==> config.mk <==
export PLATFORM = asap7
export DESIGN_NAME = operand_fetch
export DESIGN_NICKNAME = d
export VERILOG_FILES = /design/src/rtl/risc_pkg.sv /design/src/rtl/regfile.sv /design/src/rtl/operand_fetch.sv
export SDC_FILE = /design/constraint.sdc
export NUM_CORES = 2
export LEC_CHECK = 0
export ABC_CLOCK_PERIOD_IN_PS = 6490
export BUFFER_PORTS_ARGS = -buffer_cell BUFx3_ASAP7_75t_R
export CAP_MARGIN = 20
export CORE_UTILIZATION = 68
export CORNER = BC
export DETAILED_ROUTE_END_ITERATION = 7
export GPL_TIMING_DRIVEN = 0
export PLACE_DENSITY = 0.84
export SLEW_MARGIN = 20
export SYNTH_ARGS = -nofsm -noshare
export SYNTH_HDL_FRONTEND = slang
export SYNTH_SLANG_ARGS = --single-unit
export TNS_END_PERCENT = 20
==> constraint.sdc <==
# times in ps, capacitances in fF
create_clock -name clk -period 6490 [get_ports clk]
set_clock_uncertainty 15 [all_clocks]
set_input_delay 1622.5 -clock clk [delete_from_list [all_inputs] [get_ports clk]]
set_output_delay 1622.5 -clock clk [all_outputs]
set_load 1 [all_outputs]
==> src/rtl/risc_pkg.sv <==
`default_nettype none
// ============================================================================
// risc_pkg : shared widths, FSM states and opcode/fcode encodings (fetch/ALU)
// Revision : 1.0
// ============================================================================
package risc_pkg;

  localparam int DATA_W = 32;
  localparam int REG_AW = 5;
  localparam int OPC_W  = 3;
  localparam int FC_W   = 5;

  localparam logic [OPC_W-1:0] OPC_ALU  = 3'b000;
  localparam logic [OPC_W-1:0] OPC_ALUI = 3'b001;
  localparam logic [OPC_W-1:0] OPC_LD   = 3'b010;
  localparam logic [OPC_W-1:0] OPC_ST   = 3'b011;
  localparam logic [OPC_W-1:0] OPC_BR   = 3'b100;

  localparam logic [FC_W-1:0] FC_ADD = 5'd0;
  localparam logic [FC_W-1:0] FC_SUB = 5'd1;
  localparam logic [FC_W-1:0] FC_AND = 5'd2;
  localparam logic [FC_W-1:0] FC_OR  = 5'd3;
  localparam logic [FC_W-1:0] FC_XOR = 5'd4;
  localparam logic [FC_W-1:0] FC_SLT = 5'd5;

  typedef enum logic [0:0] {
    ST_EMPTY = 1'b0,
    ST_FULL  = 1'b1
  } of_state_e;

endpackage : risc_pkg
`default_nettype wire

==> src/rtl/regfile.sv <==
`default_nettype none
// ============================================================================
// regfile : NREG x DATA_W registers, 2 async read ports, 1 sync write port
// Revision : 1.0
// ============================================================================
module regfile
  import risc_pkg::*;
#(
  parameter int DATA_W = risc_pkg::DATA_W,
  parameter int NREG   = 32
) (
  input  logic              clk,
  input  logic              rst,
  input  logic              we_i,
  input  logic [REG_AW-1:0] waddr_i,
  input  logic [DATA_W-1:0] wdata_i,
  input  logic [REG_AW-1:0] raddr1_i,
  output logic [DATA_W-1:0] rdata1_o,
  input  logic [REG_AW-1:0] raddr2_i,
  output logic [DATA_W-1:0] rdata2_o
);

  logic [DATA_W-1:0] regs_q [NREG];

  always_ff @(posedge clk or posedge rst) begin
    if (rst) begin
      for (int i = 0; i < NREG; i++) begin
        regs_q[i] <= '0;
      end
    end else if (we_i && (32'(waddr_i) < NREG)) begin
      regs_q[waddr_i] <= wdata_i;
    end
  end

  // Reads return the pre-write contents; any same-cycle forwarding lives upstream.
  assign rdata1_o = (32'(raddr1_i) < NREG) ? regs_q[raddr1_i] : '0;
  assign rdata2_o = (32'(raddr2_i) < NREG) ? regs_q[raddr2_i] : '0;

endmodule : regfile
`default_nettype wire

==> src/rtl/operand_fetch.sv <==
`default_nettype none
// ============================================================================
// operand_fetch : one-entry skid stage reading operands for the ALU.
// Option macro  : OPERAND_FETCH_BYPASS_EN (writeback forwarding/refresh)
// Revision      : 1.0
// ============================================================================
module operand_fetch
  import risc_pkg::*;
#(
  parameter int DATA_W = risc_pkg::DATA_W,
  parameter int NREG   = 32
) (
  input  logic              clk,
  input  logic              rst,
  input  logic              in_valid,
  output logic              in_ready,
  input  logic [OPC_W-1:0]  in_opcode,
  input  logic [FC_W-1:0]   in_fcode,
  input  logic [REG_AW-1:0] in_rs,
  input  logic [REG_AW-1:0] in_rt,
  input  logic [DATA_W-1:0] in_imm,
  input  logic              in_use_imm,
  input  logic              wb_en,
  input  logic [REG_AW-1:0] wb_addr,
  input  logic [DATA_W-1:0] wb_data,
  output logic              out_valid,
  input  logic              out_ready,
  output logic [DATA_W-1:0] out_inp1,
  output logic [DATA_W-1:0] out_inp2,
  output logic [OPC_W-1:0]  out_opcode,
  output logic [FC_W-1:0]   out_fcode
);

  of_state_e         state_q, state_d;
  logic [DATA_W-1:0] inp1_q, inp1_d, inp2_q, inp2_d;
  logic [OPC_W-1:0]  opcode_q, opcode_d;
  logic [FC_W-1:0]   fcode_q, fcode_d;
  logic [DATA_W-1:0] rd1_w, rd2_w, op1_w, op2_w;
  logic              accept_w;
`ifdef OPERAND_FETCH_BYPASS_EN
  // Source tags of the held entry, needed to refresh it from writeback.
  logic [REG_AW-1:0] rs_q, rs_d, rt_q, rt_d;
  logic              use_imm_q, use_imm_d;
`endif

  regfile #(.DATA_W(DATA_W), .NREG(NREG)) u_regfile (
    .clk      (clk),
    .rst      (rst),
    .we_i     (wb_en),
    .waddr_i  (wb_addr),
    .wdata_i  (wb_data),
    .raddr1_i (in_rs),
    .rdata1_o (rd1_w),
    .raddr2_i (in_rt),
    .rdata2_o (rd2_w)
  );

  assign out_valid = (state_q == ST_FULL);
  assign in_ready  = !out_valid || out_ready;
  assign accept_w  = in_valid && in_ready;

  always_comb begin
    op1_w = rd1_w;
    op2_w = rd2_w;
`ifdef OPERAND_FETCH_BYPASS_EN
    if (wb_en && (wb_addr == in_rs)) op1_w = wb_data;
    if (wb_en && (wb_addr == in_rt)) op2_w = wb_data;
`endif
    if (in_use_imm) op2_w = in_imm;
  end

  always_comb begin
    state_d  = state_q;
    inp1_d   = inp1_q;
    inp2_d   = inp2_q;
    opcode_d = opcode_q;
    fcode_d  = fcode_q;
`ifdef OPERAND_FETCH_BYPASS_EN
    rs_d      = rs_q;
    rt_d      = rt_q;
    use_imm_d = use_imm_q;
`endif
    case (state_q)
      ST_EMPTY: if (accept_w) state_d = ST_FULL;
      ST_FULL:  if (out_ready && !in_valid) state_d = ST_EMPTY;
      default:  state_d = ST_EMPTY;
    endcase
    if (accept_w) begin
      inp1_d   = op1_w;
      inp2_d   = op2_w;
      opcode_d = in_opcode;
      fcode_d  = in_fcode;
`ifdef OPERAND_FETCH_BYPASS_EN
      rs_d      = in_rs;
      rt_d      = in_rt;
      use_imm_d = in_use_imm;
    end else if (out_valid && !out_ready && wb_en) begin
      if (wb_addr == rs_q) inp1_d = wb_data;
      if ((wb_addr == rt_q) && !use_imm_q) inp2_d = wb_data;
`endif
    end
  end

  always_ff @(posedge clk or posedge rst) begin
    if (rst) begin
      state_q  <= ST_EMPTY;
      inp1_q   <= '0;
      inp2_q   <= '0;
      opcode_q <= '0;
      fcode_q  <= '0;
`ifdef OPERAND_FETCH_BYPASS_EN
      rs_q      <= '0;
      rt_q      <= '0;
      use_imm_q <= 1'b0;
`endif
    end else begin
      state_q  <= state_d;
      inp1_q   <= inp1_d;
      inp2_q   <= inp2_d;
      opcode_q <= opcode_d;
      fcode_q  <= fcode_d;
`ifdef OPERAND_FETCH_BYPASS_EN
      rs_q      <= rs_d;
      rt_q      <= rt_d;
      use_imm_q <= use_imm_d;
`endif
    end
  end

  assign out_inp1   = inp1_q;
  assign out_inp2   = inp2_q;
  assign out_opcode = opcode_q;
  assign out_fcode  = fcode_q;

endmodule : operand_fetch
`default_nettype wire
==> flow_metrics.tcl <==
set metrics [dict create \
    outcome "finished, final reports clean" \
    syn2layout_area_growth_pct 10.4 \
    wl_m4_um 9650 \
    ctsHoldBuffers 0 \
    pre_cts_ws_ps 3172 \
    wl_m3_um 17700 \
    clock-sinks 1097 \
    rows 141 \
    final_nets 8982 \
    drc 0 \
    synth.distinct_cells 25 \
    yosysSeqAreaShare_pct 41.8 \
    async_flop_share_pct 100 \
    drive_above_1_share_pct 37.6 \
    ir_worst_vdd_uv 686 \
    startpoint_type "input pin" \
    wl_per_cell_um 4.24 \
    start_util_pct 68.4 \
    clk_path_buf_depth 3 \
    syn_inst 7551 \
    port_buffers 159 \
    clock_latency_ps 93 \
    n_antenna_cell 0 \
    slew_headroom_pct 63.5 \
    postCtsSetupRepairBufs 0 \
    cts_made_buffers 56 \
    via_per_inst 9.68 \
    die-height_um 40.3 \
    nFillCells 7757 \
    period_needed_ps 3318 \
    wl_m2_um 7980 \
    floorplan.core_area_um2 1460 \
    ys.flop_type "DFFASRHQNx1" \
    pwr_density_cell_nw_per_um2 757 \
    critPathCaptureType "primary output" \
    crit_fanout 4 \
    hpwl_um 29800 \
    grt-ovfl-total 0 \
    p_leak_nw 590 \
    drt-initial-drc-count 3798 \
    drtAntennaViolNets 0 \
    arrival_ps 1680 \
    die_w_um 40.3 \
    vias 89800 \
    drv_cap 0 \
    cts-root-buf "BUFx8" \
    place.gp.congestion 0.759 \
    firstDrtPassIters 8 \
    worst_pin_slew_ps 117 \
    path_class "in -> out" \
    finalHoldViolCount 0 \
    cts-htree-levels 2 \
    post_synth.cell_area_avg_um2 0.132 \
    tritoncts "built" \
    ys_warn_count 1 \
    ioPinCount 167 \
    rsz0062_at_grt "no" \
    crit_required_ps 4853 \
    grt_max_degree 51 \
    finalSetupTns_ps 0 \
    max_freq_mhz 301 \
    clkTransAtPathRegs_ps 15 \
    grt_pass1_vias 73800 \
    hold_path.class "reg -> reg" \
    wirelength_um 39400 \
    post_cts_resized 0 \
    worst_slack_ps 3172 \
    top_layer "M7" \
    fin_crit_sh_pct 51.1 \
    die_area_um2 1620 \
    synthesis.area_um2 996 \
    ys_seq_elements 1097 \
    slew_viol_final 0 \
    grt_pass1_wl_um 52000 \
    setup_viol 0 \
    grt_usage_pct 28.0 \
]
routing by layer:
layer	GRT usage, %	up-vias
M7	1.03	-
M6	2.21	88
M5	13.0	501
M4	19.7	2746
M3	53.9	12900
M2	51.0	46100
M1	-	27500
final timing paths:
path                                                    from                           endpoint  slack [ps]  cells after the start
max                                                out_ready                           in_ready        3172                      4
min                        u_regfile.regs_q[450]$_DFFE_PP0P_  u_regfile.regs_q[450]$_DFFE_PP0P_          33                      2
max reg2reg                              out_valid$_DFF_PP0_            out_inp1[1]$_DFFE_PP0P_        6211                      7
min reg2reg                u_regfile.regs_q[450]$_DFFE_PP0P_  u_regfile.regs_q[450]$_DFFE_PP0P_          33                      2
max in group asynchronous                                rst  u_regfile.regs_q[964]$_DFFE_PP0P_        4657                      8
min in group asynchronous                                rst  u_regfile.regs_q[181]$_DFFE_PP0P_        1524                      2
kinds of logic after synthesis:
group           Yosys count  share of synthesized area (%)
compound gates         2692                           29.0
simple gates           2319                           20.4
buf+inv                1442                           8.79
flops                  1097                           41.8
other cells               1                        0.00439
area by class of cell:
| cell class | count | area (µm²) | area share, % |
|---|---|---|---|
| Clock buffer | 89 | 22.8 | 2.07 |
| Inverter | 650 | 28.5 | 2.59 |
| Clock inverter | 11 | 0.889 | 0.0809 |
| Multi-Input combinational cell | 5011 | 492 | 44.8 |
| Buffer | 792 | 59.0 | 5.37 |
| Timing Repair Buffer | 184 | 21.9 | 1.99 |
| Tie cell | 1097 | 48.0 | 4.36 |
| Tap cell | 353 | 10.3 | 0.936 |
| Sequential cell | 1097 | 416 | 37.8 |
sequential cells by signal (all words and copies together) (netlist names):
name	flops
out_valid	1
out_inp2	32
out_inp1	32
out_fcode	5
out_opcode	3
u_regfile.regs_q	1024
layout by cell type (no fill, tap or decap), types with 3 or more instances in the layout:
master	Yosys	routed
AND3x1	69	69
BUFx6f	4	4
INVx3	0	7
BUFx3	56	215
NAND2x1	1612	1612
OA21x2	1064	1064
OR2x2	51	51
DFFASRHQNx1	1097	1097
BUFx16f	0	77
OA211x2	960	960
OR4x1	20	20
AND2x2	82	82
AO221x1	12	12
BUFx12	0	8
AO33x2	64	64
OA22x2	12	12
OA33x2	24	24
AO21x1	492	492
BUFx2	728	736
INVx4	0	4
AO22x1	32	32
NOR2x1	3	3
OA222x2	20	20
AOI21x1	12	12
INVx1	649	648
OR3x1	482	482
TIEHIx1	1	1097
BUFx4f	4	4
BUFx8	0	21
report_power, final:
group	switching, mW	total (mW)	internal, mW
Clock	0.0937	0.193	0.0994
Combinational	0.133	0.286	0.153
Sequential	0.0476	0.352	0.305
worst max-delay path, stage by stage:
cell   delay (ps)
BUFx3          10
OR2x2          15
BUFx2          17
BUFx3          15
Yosys cell counts, types with 56 or more instances:
| cell | count | share of area [%] |
|---|---|---|
| AND2x2 | 82 | 0.72 |
| AND3x1 | 69 | 0.61 |
| AO21x1 | 492 | 4.3 |
| AO33x2 | 64 | 0.94 |
| BUFx2 | 728 | 5.3 |
| BUFx3 | 56 | 0.49 |
| DFFASRHQNx1 | 1097 | 42 |
| INVx1 | 649 | 2.9 |
| NAND2x1 | 1612 | 14 |
| OA211x2 | 960 | 11 |
| OA21x2 | 1064 | 11 |
| OR3x1 | 482 | 4.2 |
stage by stage:
stage | cell area, µm² | utilization (%) | hold slack (ps) | cells | power, mW
5_1_grt | 1100 | 75.5 | 34.4 | 9284 | 0.840
2_1_floorplan | 1040 | - | 31.9 | 8647 | 0.614
4_1_cts | 1100 | 75.5 | 33.4 | 9284 | 0.818
6_report | 1100 | 75.5 | 33.2 | 9284 | 0.832
3_5_place_dp | 1080 | 73.9 | 32.8 | 9184 | 0.633
3_3_place_gp | 1070 | 73.4 | 32.8 | 9159 | 0.667
(Power assumes the default switching activity.)
